<file path="config.mk">
export PLATFORM = ihp-sg13g2
export DESIGN_NAME = control_unit
export DESIGN_NICKNAME = d
export VERILOG_FILES = /design/src/rtl/proc_defs.sv /design/src/rtl/reg_decoder.sv /design/src/rtl/control_unit.sv
export SDC_FILE = /design/constraint.sdc
export NUM_CORES = 1
export LEC_CHECK = 0
export ABC_CLOCK_PERIOD_IN_PS = 1600
export BUFFER_PORTS_ARGS = -buffer_cell sg13g2_buf_2
export CAP_MARGIN = 20
export CORE_AREA = 20 20 83 86
export DETAILED_ROUTE_END_ITERATION = 7
export DIE_AREA = 0 0 103 106
export PLACE_DENSITY = 0.63
export SKIP_LAST_GASP = 1
export SYNTH_ARGS = -nofsm -noshare
export SYNTH_HDL_FRONTEND = slang
export SYNTH_SLANG_ARGS = --single-unit
</file>
<file path="constraint.sdc">
create_clock -name clock -period 1.6 [get_ports clock]
set_input_delay 0.16 -clock clock [delete_from_list [all_inputs] [get_ports clock]]
set_output_delay 0.16 -clock clock [all_outputs]
set_load 0.01 [all_outputs]
</file>
<file path="src/rtl/proc_defs.sv">
// Shared definitions for the 16-bit simple processor:
// opcodes, sequencer states and instruction field positions.
package proc_defs;

    typedef enum logic [1:0] {
        T0 = 2'd0,
        T1 = 2'd1,
        T2 = 2'd2,
        T3 = 2'd3
    } state_t;

    localparam logic [3:0] OP_MV  = 4'd0;
    localparam logic [3:0] OP_MVI = 4'd1;
    localparam logic [3:0] OP_ADD = 4'd2;
    localparam logic [3:0] OP_SUB = 4'd3;

    localparam int OP_LO = 12;
    localparam int OP_W  = 4;
    localparam int RX_LO = 9;
    localparam int RY_LO = 6;

endpackage

</file>
<file path="src/rtl/reg_decoder.sv">
// Index-to-one-hot decoder with enable; all zeros when disabled.
// Used for both the register load enables and the bus-drive selects.
module reg_decoder #(
    parameter int N = 8,
    parameter int W = 3
) (
    input  logic         en,
    input  logic [W-1:0] idx,
    output logic [N-1:0] onehot
);

    always_comb begin
        onehot = '0;
        if (en) begin
            onehot[idx] = 1'b1;
        end
    end

endmodule

</file>
<file path="src/rtl/control_unit.sv">
// Multi-cycle sequencer: fetches an instruction word from din and
// steps T0..T3 driving register, bus and ALU controls.
module control_unit
    import proc_defs::*;
#(
    parameter int DATA_WIDTH = 16,
    parameter int NUM_REGS   = 8
) (
    input  logic                  clock,
    input  logic                  reset_n,
    input  logic                  run,
    input  logic [DATA_WIDTH-1:0] din,
    output logic [NUM_REGS-1:0]   r_in,
    output logic [NUM_REGS-1:0]   r_out,
    output logic                  a_in,
    output logic                  g_in,
    output logic                  g_out,
    output logic                  din_out,
    output logic                  alu_sub,
    output logic                  done
);

    localparam int IW = $clog2(NUM_REGS);

    state_t                state;
    state_t                nxt;
    logic [DATA_WIDTH-1:0] ir;
    logic                  ir_in;

    logic [OP_W-1:0] opcode;
    logic [IW-1:0]   rx;
    logic [IW-1:0]   ry;
    logic            is_mv;
    logic            is_mvi;
    logic            is_alu;
    logic            is_sub;

    logic            rin_en;
    logic            rout_en;
    logic [IW-1:0]   rout_idx;
    logic            unused_ir;

    assign opcode = ir[OP_LO +: OP_W];
    assign rx     = ir[RX_LO +: IW];
    assign ry     = ir[RY_LO +: IW];
    assign is_mv  = (opcode == OP_MV);
    assign is_mvi = (opcode == OP_MVI);
    assign is_sub = (opcode == OP_SUB);
    assign is_alu = (opcode == OP_ADD) || is_sub;

    assign unused_ir = ^ir[RY_LO-1:0];

    always_comb begin
        nxt      = state;
        ir_in    = 1'b0;
        rin_en   = 1'b0;
        rout_en  = 1'b0;
        rout_idx = rx;
        a_in     = 1'b0;
        g_in     = 1'b0;
        g_out    = 1'b0;
        din_out  = 1'b0;
        alu_sub  = 1'b0;
        done     = 1'b0;
        unique case (state)
            T0: begin
                if (run) begin
                    ir_in = 1'b1;
                    nxt   = T1;
                end
            end
            T1: begin
                unique case (1'b1)
                    is_mv: begin
                        rout_en  = 1'b1;
                        rout_idx = ry;
                        rin_en   = 1'b1;
                        done     = 1'b1;
                        nxt      = T0;
                    end
                    is_mvi: begin
                        din_out = 1'b1;
                        rin_en  = 1'b1;
                        done    = 1'b1;
                        nxt     = T0;
                    end
                    is_alu: begin
                        rout_en = 1'b1;
                        a_in    = 1'b1;
                        nxt     = T2;
                    end
                    default: begin
                        done = 1'b1;
                        nxt  = T0;
                    end
                endcase
            end
            T2: begin
                rout_en  = 1'b1;
                rout_idx = ry;
                g_in     = 1'b1;
                alu_sub  = is_sub;
                nxt      = T3;
            end
            T3: begin
                g_out  = 1'b1;
                rin_en = 1'b1;
                done   = 1'b1;
                nxt    = T0;
            end
            default: nxt = T0;
        endcase
    end

    always_ff @(posedge clock or negedge reset_n) begin
        if (!reset_n) begin
            state <= T0;
            ir    <= '0;
        end else begin
            state <= nxt;
            if (ir_in) begin
                ir <= din;
            end
        end
    end

    reg_decoder #(.N(NUM_REGS), .W(IW)) u_rin_dec (
        .en     (rin_en),
        .idx    (rx),
        .onehot (r_in)
    );

    reg_decoder #(.N(NUM_REGS), .W(IW)) u_rout_dec (
        .en     (rout_en),
        .idx    (rout_idx),
        .onehot (r_out)
    );

endmodule

</file>
==> run metrics, run 1 <==
status=finished clean; CP Capture Type=output port; placed cell count=127; Clk pwr share=7.4%; # nets final=151; crit path cell chain=inv_1 -> nor4_2 -> o21ai_1 -> o21ai_1 -> buf_2; area grow syn2layout=25.03%; slowest library cell on the worst path=dfrbpq_1; Yosys top cell by area=dfrbpq_1; Gate Count Post-Synth=92; max-fanout violation count=0; Synth Register Bits=12; DRT iter0 DRCs=59; I/O pins=41; dpl hpwl=2608 um; Die ar.=0.01092 mm^2; P_int=839.2 uW; multiplexer area fraction after synthesis=9.505%; max_slew headroom=89.32%; PwrDens=741.6 mW/mm^2; ANT nets after route=0; crit path max fanout=7; Layout Cell Area excl Fill=0.001695 mm^2; sequential area share after synthesis=43.37%; Maximum Capacitance Violations=0; Sink Count=12; Startpoint Class=flop; wire length of the first global-routing pass=4737 um; Simple-Gate Fraction of Synth Area=29.85%; largest net degree at the start of global routing=9; GP Congestion=0.5012; via count=748; Tapcells=0; Die Wd=103 um; layout cell share with drive strength beyond 1=31.54%; Detailed Routing Iterations Pass 1=4; Crit path max-delay family=compound AO/OA/AOI/OAI gates; post-CTS setup buffer count=0; CP arrival=1.21 ns; top-count cell post-synth=o21ai_1; top cells by count, synth=o21ai_1 (16), dfrbpq_1 (12), nand2_1 (9), nor3_1 (9); Port Buffers=34; ANT cells=0; measured slew at the worst slew-check pin=0.2679 ns; vias in the first global route=767; vias per cell=5.754; synth unique cells=21; Seq pwr share=57.0%; Routed WL per cell=23.77 um; worst-case clock buffer depth=2; Yosys top cell area share=43.37%; Hold Vio Cnt, Final=0; switching share of power=33.21%; Skew-Pair Late Insertion Delay=0.17 ns; number of buffers created by CTS=3; crit path time final=1.371 ns; unrepaired setup endpoints after global routing=false; Crit path buffers/inverters=2; # resized after CTS=0; root buffer cell=buf_2; largest family of logic cells by synthesized area=simple AND/OR/NAND/NOR gates; Synth Flop Type=dfrbpq_1; P_sw=417.3 uW; worst clock skew=0.005277 ns; global router's overall resource usage=4.065%; CTS tree=built; Starting Density=35.91%; H-tree lvl count=1; syn_nets=111; Synth Cell Area=0.001355 mm^2; height of the die=106 um; syn_area_per_cell=14.73 um^2; XOR/XNOR Fraction of Synth Area=0%; HP Class=in2reg; Slew Viols, Final=0; filler-free cell count of the finished design=130; Compound-Gate Fraction of Synth Area=12.05%; Setup TNS Final=0 ns; routed wire length=3090 um; required time worst endpoint=1.44 ns; synth warn=1; critical path type=reg2out; core area=0.003774 mm^2; maximum VDD drop=6.685 mV; Leakage=135.5 nW; site row count=16; Synth area leaders=dfrbpq_1 (43%), o21ai_1 (11%), mux2_1 (8.0%); Final Setup Violations=0; Comb pwr share=35.5%; DRC viols=0; Placed Area=0.001667 mm^2; Reg clk slew, reported paths=0.06 ns; slowest stage delay, CP=0.27 ns; period utilization=85.66%; GRT Residual Overflow=0; most used cell, CP=o21ai_1; hold-fix buffer count after cts=0; antenna violations before repair=0; fmax=729.6 MHz
==> layout by cell type (no fill, tap or decap) <==
master	synthesis	final
a21oi_1	2	2
and3_1	1	1
buf_1	2	5
buf_2	2	37
dfrbpq_1	12	12
inv_1	7	7
mux2_1	6	6
mux2_2	1	1
nand2_1	9	9
nand3_1	6	6
nand4_1	2	2
nor2_1	7	7
nor2_2	1	1
nor2b_1	1	1
nor3_1	9	9
nor3_2	1	1
nor4_1	1	1
nor4_2	1	1
o21ai_1	16	16
or2_1	4	4
or3_1	1	1
==> metal layers <==
metal   up-vias  global-route usage, %  wire, um
Metal5        -                      0         0
Metal4        0                      0        20
Metal3        8                  6.452      1468
Metal2      333                  10.39      1600
Metal1      407                      -         -
==> worst register-to-register path, stage delays in order, from the launching register on <==
cell	delay, ns
dfrbpq_1	0.25
nor3_2	0.27
buf_1	0.23
mux2_1	0.19
==> through the flow <==
step	hold slack (ns)	power (mW)	utilization (%)	setup slack, ns
finish	0.1482	1.257	44.90	0.2295
global route	0.1430	1.340	44.90	0.1078
CTS	0.1433	1.265	44.90	0.2146
detailed placement	0.3241	1.174	44.18	0.4250
global placement	0.3218	1.158	44.18	0.4661
floorplan	0.2556	1.017	-	0.6361
==> cell type report <==
cell class / count / area, um^2
clock buffers: 3 / 27.22
fillers: 248 / 2079
inverters: 7 / 38.10
multi-input cells: 69 / 696.7
flip-flops and latches: 12 / 587.9
repair buffers: 39 / 344.7
==> sequential cells by signal, summed over array words and instances (netlist names) <==
name   count
ir        10
state      2
==> kinds of logic (layout without fill, tap and decap cells) <==
group | Yosys count | after routing
AO/OA/AOI/OAI | 18 | 18
AND/OR/NAND/NOR | 44 | 44
multiplexers | 7 | 7
flip-flops | 12 | 12
buffers and inverters | 11 | 49
==> power groups by stage <==
stage | Combinational, mW | Clock (mW) | Sequential (mW)
6_report | 0.447 | 0.0935 | 0.716
3_5_place_dp | 0.449 | 0 | 0.725
4_1_cts | 0.450 | 0.0974 | 0.718
5_1_grt | 0.498 | 0.109 | 0.733
3_3_place_gp | 0.440 | 0 | 0.719
2_1_floorplan | 0.332 | 0 | 0.685
==> worst paths after layout <==
| kind | slack (ns) | cells after the start | endpoint | start |
|---|---|---|---|---|
| worst max-delay path | 0.23 | 5 | r_out[0] | state[0]$_DFFE_PN0P_ |
| worst min-delay path | 0.15 | 3 | ir[7]$_DFFE_PN0P_ | din[7] |
| worst max register to register | 0.55 | 3 | ir[11]$_DFFE_PN0P_ | state[0]$_DFFE_PN0P_ |
| worst min register to register | 0.36 | 1 | state[0]$_DFFE_PN0P_ | state[0]$_DFFE_PN0P_ |
| max in group asynchronous | 1.13 | 2 | ir[8]$_DFFE_PN0P_ | reset_n |
| min in group asynchronous | 0.20 | 1 | ir[15]$_DFFE_PN0P_ | reset_n |
(Power assumes the default switching activity.)
==> run 2, diff against run 1 <==
--- a/config.mk
+++ b/config.mk
@@ -12,6 +12,7 @@
 export DETAILED_ROUTE_END_ITERATION = 7
 export DIE_AREA = 0 0 103 106
 export PLACE_DENSITY = 0.63
+export REMOVE_ABC_BUFFERS = 1
 export SKIP_LAST_GASP = 1
 export SYNTH_ARGS = -nofsm -noshare
 export SYNTH_HDL_FRONTEND = slang
==> run 2 against run 1 <==
- maximum frequency down 1.3%
- register-to-register slack lost 0.02 ns
- design area did not move
- sequential cell count is the same
- clock power is 5.0% higher
- critical endpoint unchanged
- largest cell class unchanged
- largest power group unchanged
==> run metrics, run 2 (same netlist as run 1, synthesis figures left out) <==
Largest regs=ir x10, state x2 (unchanged); Sink Count=12 (unchanged); Leakage=137.5 nW (was 135.5 nW); crit path cell chain=inv_1 -> nor4_2 -> o21ai_1 -> o21ai_1 -> buf_2 (unchanged); GP Congestion=0.4895 (was 0.5012); slowest stage delay, CP=0.27 ns (about the same); worst clock skew=0.001982 ns (was 0.005277 ns); commonest non-fill, non-tap cell in the layout=buf_2 (unchanged); fmax=720.3 MHz (was 729.6 MHz); Tapcells=0 (unchanged); crit path max fanout=7 (unchanged); PwrDens=742.7 mW/mm^2 (was 741.6 mW/mm^2); ANT nets after route=0 (unchanged); most used cell, CP=o21ai_1 (unchanged); site row count=16 (unchanged); area grow syn2layout=25.03% (unchanged); Startpoint Class=flop (unchanged); Reg2Reg Capture Point=ir[13]$_DFFE_PN0P_ (was ir[11]$_DFFE_PN0P_); critical path type=reg2out (unchanged); required time worst endpoint=1.44 ns (about the same); worst setup margin=0.2117 ns (was 0.2295 ns); CTS tree=built (unchanged); Die ar.=0.01092 mm^2 (unchanged); layout cell share with drive strength beyond 1=31.54% (unchanged); commonest cells after routing, fill and taps aside=buf_2 (37), o21ai_1 (16), dfrbpq_1 (12), nor3_1 (9), nand2_1 (9) (unchanged); number of buffers created by CTS=3 (unchanged); Die Wd=103 um (unchanged); reg-to-reg slack, setup=0.53 ns (was 0.55 ns); antenna violations before repair=0 (unchanged); root buffer cell=buf_2 (unchanged); via count=720 (was 748); Slew Viols, Final=0 (unchanged); Reg clk slew, reported paths=0.07 ns (was 0.06 ns); unrepaired setup endpoints after global routing=false (unchanged); multi-input logic area=696.7 um^2 (unchanged); # resized after CTS=0 (unchanged); Maximum Capacitance Violations=0 (unchanged); DRT iter0 DRCs=38 (was 59); CP Capture Type=output port (unchanged); GRT Residual Overflow=0 (unchanged); post-CTS setup buffer count=0 (unchanged); Worst R2R Start=state[0]$_DFFE_PN0P_ (unchanged); worst-case clock buffer depth=2 (unchanged); core area=0.003774 mm^2 (unchanged); Skew-Pair Late Insertion Delay=0.17 ns (about the same); vias in the first global route=770 (was 767); measured slew at the worst slew-check pin=0.2939 ns (was 0.2679 ns); Final Setup Violations=0 (unchanged); # nets final=151 (unchanged); Port Buffers=34 (unchanged); CP arrival=1.23 ns (was 1.21 ns); maximum VDD drop=17.83 mV (was 6.685 mV); largest net degree at the start of global routing=9 (unchanged); max-fanout violation count=0 (unchanged); DRC viols=0 (unchanged); max FFs per register=10 (unchanged); wire length of the first global-routing pass=4838 um (was 4737 um); Starting Density=35.91% (unchanged); max_slew headroom=88.28% (was 89.32%); Detailed Routing Iterations Pass 1=4 (unchanged); Sequential cell area=587.9 um^2 (unchanged); global router's overall resource usage=4.123% (was 4.065%); vias per cell=5.538 (was 5.754); status=finished clean (unchanged); slowest library cell on the worst path=dfrbpq_1 (unchanged); fill cell count=244 (was 248); routed wire length=3164 um (was 3090 um); height of the die=106 um (unchanged); hold-fix buffer count after cts=0 (unchanged); cells on worst reg2reg path=3 (unchanged); I/O pins=41 (unchanged); dpl hpwl=2658 um (was 2608 um); Setup TNS Final=0 ns (unchanged); ANT cells=0 (unchanged); Setup crit end=r_out[0] (unchanged); Routed WL per cell=24.34 um (was 23.77 um); crit path time final=1.388 ns (was 1.371 ns); Setup crit start=state[0]$_DFFE_PN0P_ (unchanged); period utilization=86.77% (was 85.66%); Hold Vio Cnt, Final=0 (unchanged); Top reg by flops=ir (unchanged); HP Class=in2reg (unchanged); pre-CTS setup slack=0.4301 ns (was 0.4250 ns); H-tree lvl count=1 (unchanged)
## run 2: cell counts in the layout (fill, tap and decap cells not counted)
No cell type changed its count.
## run 2: worst min-delay path by stage
stage	startpoint	end	slack, ns	depth (start not counted)
2_1_floorplan	reset_n	ir[10]$_DFFE_PN0P_	0.26	0
3_3_place_gp	ir[11]$_DFFE_PN0P_	ir[11]$_DFFE_PN0P_	0.31	1
3_5_place_dp	ir[11]$_DFFE_PN0P_	ir[11]$_DFFE_PN0P_	0.31	1
4_1_cts	din[7]	ir[7]$_DFFE_PN0P_	0.13	3
5_1_grt	din[8]	ir[8]$_DFFE_PN0P_	0.14	3
6_report	din[7]	ir[7]$_DFFE_PN0P_	0.14	3
## run 2: report_power, final
part | internal (mW) | switching [mW]
Sequential | 0.602 | 0.111
Combinational | 0.199 | 0.249
Clock | 0.0376 | 0.0605
## run 2: area by class of cell
| type | count | area share, % |
|---|---|---|
| repair buffers | 39 | 20.34 |
| multi-input cells | 69 | 41.11 |
| flip-flops and latches | 12 | 34.69 |
| inverters | 7 | 2.248 |
| clock buffers | 3 | 1.606 |
## run 2: layer usage
layer,global-route usage (%),vias to the layer above,wire length [um]
Metal4,0,0,20
Metal1,-,405,-
Metal3,5.365,4,1195
Metal5,0,-,0
Metal2,12.18,311,1948
## run 2: worst max-delay path, delay by kind of cell (launching register included)
kind                   cells  cell delay (ns)
AO/OA/AOI/OAI              2             0.30
buffers and inverters      2             0.21
flip-flops                 1             0.27
AND/OR/NAND/NOR            1             0.27
## run 2: stage by stage
step	cells	area [um^2]	util [%]	power (mW)	hold slack [ns]
2_1_floorplan	88	1323	-	1.001	0.2556
3_3_place_gp	127	1667	44.18	1.155	0.3104
3_5_place_dp	127	1667	44.18	1.172	0.3129
4_1_cts	130	1695	44.90	1.268	0.1337
5_1_grt	130	1695	44.90	1.343	0.1419
6_report	130	1695	44.90	1.259	0.1420
==> run 3, diff against run 2 <==
--- a/config.mk
+++ b/config.mk
@@ -11,7 +11,7 @@
 export CORE_AREA = 20 20 83 86
 export DETAILED_ROUTE_END_ITERATION = 7
 export DIE_AREA = 0 0 103 106
-export PLACE_DENSITY = 0.63
+export PLACE_DENSITY = 0.66
 export REMOVE_ABC_BUFFERS = 1
 export SKIP_LAST_GASP = 1
 export SYNTH_ARGS = -nofsm -noshare
==> run 3 against run 2 <==
- critical path depth is 1 higher
- global-route usage fell by 0.17 points
- sequential power barely moved
- worst setup slack got worse by 0.017 ns
- largest power group unchanged
- design area unchanged
- clock power decreased by 1%
==> run metrics, run 3 (same netlist as run 1, synthesis figures left out) <==
status=finished clean (unchanged); unrepaired setup endpoints after global routing=false (unchanged); Layout Cell Area excl Fill=0.001695 mm^2 (unchanged); Largest regs=ir x10, state x2 (unchanged); max FFs per register=10 (unchanged); Crit path buffers/inverters=2 (unchanged); vias per cell=5.508 (was 5.538); crit path max fanout=7 (unchanged); worst-case clock buffer depth=2 (unchanged); Top reg by flops=ir (unchanged); post-CTS setup buffer count=0 (unchanged); Hold Vio Cnt, Final=0 (unchanged); commonest non-fill, non-tap cell in the layout=buf_2 (unchanged); Routed WL per cell=23.70 um (was 24.34 um); Die Wd=103 um (unchanged); hold-fix buffer count after cts=0 (unchanged); Reg clk slew, reported paths=0.07 ns (about the same); Die ar.=0.01092 mm^2 (unchanged); CP arrival=1.25 ns (was 1.23 ns); Maximum Capacitance Violations=0 (unchanged); HP Class=in2reg (unchanged); DRC viols=0 (unchanged); area grow syn2layout=25.03% (unchanged); ANT cells=0 (unchanged); max-fanout violation count=0 (unchanged); crit path cell chain=nor3_1 -> and3_1 -> buf_1 -> nand4_1 -> o21ai_1 -> buf_2 (was inv_1 -> nor4_2 -> o21ai_1 -> o21ai_1 -> buf_2); core area=0.003774 mm^2 (unchanged); reg-to-reg slack, setup=0.53 ns (about the same); slowest stage delay, CP=0.23 ns (was 0.27 ns); GP Congestion=0.5090 (was 0.4895); Starting Density=35.91% (unchanged); Detailed Routing Iterations Pass 1=2 (was 4); largest net degree at the start of global routing=9 (unchanged); routed wire length=3081 um (was 3164 um); worst setup margin=0.1946 ns (was 0.2117 ns); final core occ=44.90% (unchanged); critical path type=reg2out (unchanged); Hold Path Cell Cnt=3 (unchanged); Worst R2R Start=state[0]$_DFFE_PN0P_ (unchanged); Sink Count=12 (unchanged); commonest cells after routing, fill and taps aside=buf_2 (37), o21ai_1 (16), dfrbpq_1 (12), nor3_1 (9), nand2_1 (9) (unchanged); Setup TNS Final=0 ns (unchanged); fill cell count=251 (was 244); measured slew at the worst slew-check pin=0.3153 ns (was 0.2939 ns); height of the die=106 um (unchanged); fmax=711.5 MHz (was 720.3 MHz); Port Buffers=34 (unchanged); Placed Area=0.001667 mm^2 (unchanged); H-tree lvl count=1 (unchanged); Startpoint Class=flop (unchanged); CP Capture Type=output port (unchanged); maximum VDD drop=5.693 mV (was 17.83 mV); number of buffers created by CTS=3 (unchanged); root buffer cell=buf_2 (unchanged); # resized after CTS=0 (unchanged); Reg2Reg Capture Point=ir[6]$_DFFE_PN0P_ (was ir[13]$_DFFE_PN0P_); site row count=16 (unchanged); # nets final=151 (unchanged); multi-input logic area=696.7 um^2 (unchanged); Leakage=133.5 nW (was 137.5 nW); Final Setup Violations=0 (unchanged); filler-free cell count of the finished design=130 (unchanged); Slew Viols, Final=0 (unchanged); DRT iter0 DRCs=32 (was 38); vias in the first global route=743 (was 770); I/O pins=41 (unchanged); pre-CTS setup slack=0.3999 ns (was 0.4301 ns); crit path time final=1.405 ns (was 1.388 ns); Tapcells=0 (unchanged); hold_sp=din[7] (unchanged); required time worst endpoint=1.44 ns (about the same); slowest library cell on the worst path=dfrbpq_1 (unchanged); Sequential cell area=587.9 um^2 (unchanged); worst clock skew=0.006785 ns (was 0.001982 ns); layout cell share with drive strength beyond 1=31.54% (unchanged); max_slew headroom=87.43% (was 88.28%); cells on worst reg2reg path=3 (unchanged); ANT nets after route=0 (unchanged); via count=716 (was 720); Crit path max-delay family=simple AND/OR/NAND/NOR gates (was compound AO/OA/AOI/OAI gates); Skew-Pair Late Insertion Delay=0.17 ns (about the same); wire length of the first global-routing pass=4600 um (was 4838 um); Power Total=1.258 mW (was 1.259 mW); PwrDens=742.1 mW/mm^2 (was 742.7 mW/mm^2); global router's overall resource usage=3.950% (was 4.123%); period utilization=87.84% (was 86.77%); WHS=0.1553 ns (was 0.1420 ns); GRT Residual Overflow=0 (unchanged); dpl hpwl=2582 um (was 2658 um); antenna violations before repair=0 (unchanged); CTS tree=built (unchanged); placed cell count=127 (unchanged); hold endpoint=ir[7]$_DFFE_PN0P_ (unchanged)
[run 3: how the worst max path moves through the flow]
stage | from | to | slack (ns) | cells after the start
6_report | ir[14]$_DFFE_PN0P_ | r_out[7] | 0.19 | 6
3_5_place_dp | ir[15]$_DFFE_PN0P_ | r_out[7] | 0.40 | 6
4_1_cts | ir[15]$_DFFE_PN0P_ | r_out[7] | 0.19 | 6
5_1_grt | ir[15]$_DFFE_PN0P_ | r_out[7] | 0.09 | 6
3_3_place_gp | ir[15]$_DFFE_PN0P_ | r_out[7] | 0.45 | 6
2_1_floorplan | ir[14]$_DFFE_PN0P_ | r_out[0] | 0.64 | 4
[run 3: layer usage]
layer,vias to the layer above,routed length (um),global-route usage (%)
Metal5,-,0,0
Metal4,0,10,0
Metal3,2,1185,5.398
Metal2,306,1885,11.31
Metal1,408,-,-
[run 3: area by class of cell]
cell class	count	share of cell area, %
flip-flops and latches	12	34.69
multi-input cells	69	41.11
clock buffers	3	1.606
repair buffers	39	20.34
inverters	7	2.248
[run 3: worst min-delay path, stage by stage]
cell and delay [ns]:
buf_2 0.06, nand2_1 0.03, o21ai_1 0.04
[run 3: power breakdown]
group | switching (mW) | internal (mW) | total (mW)
sequential | 0.114 | 0.602 | 0.716
clock | 0.0592 | 0.0376 | 0.0969
combinational | 0.246 | 0.199 | 0.445
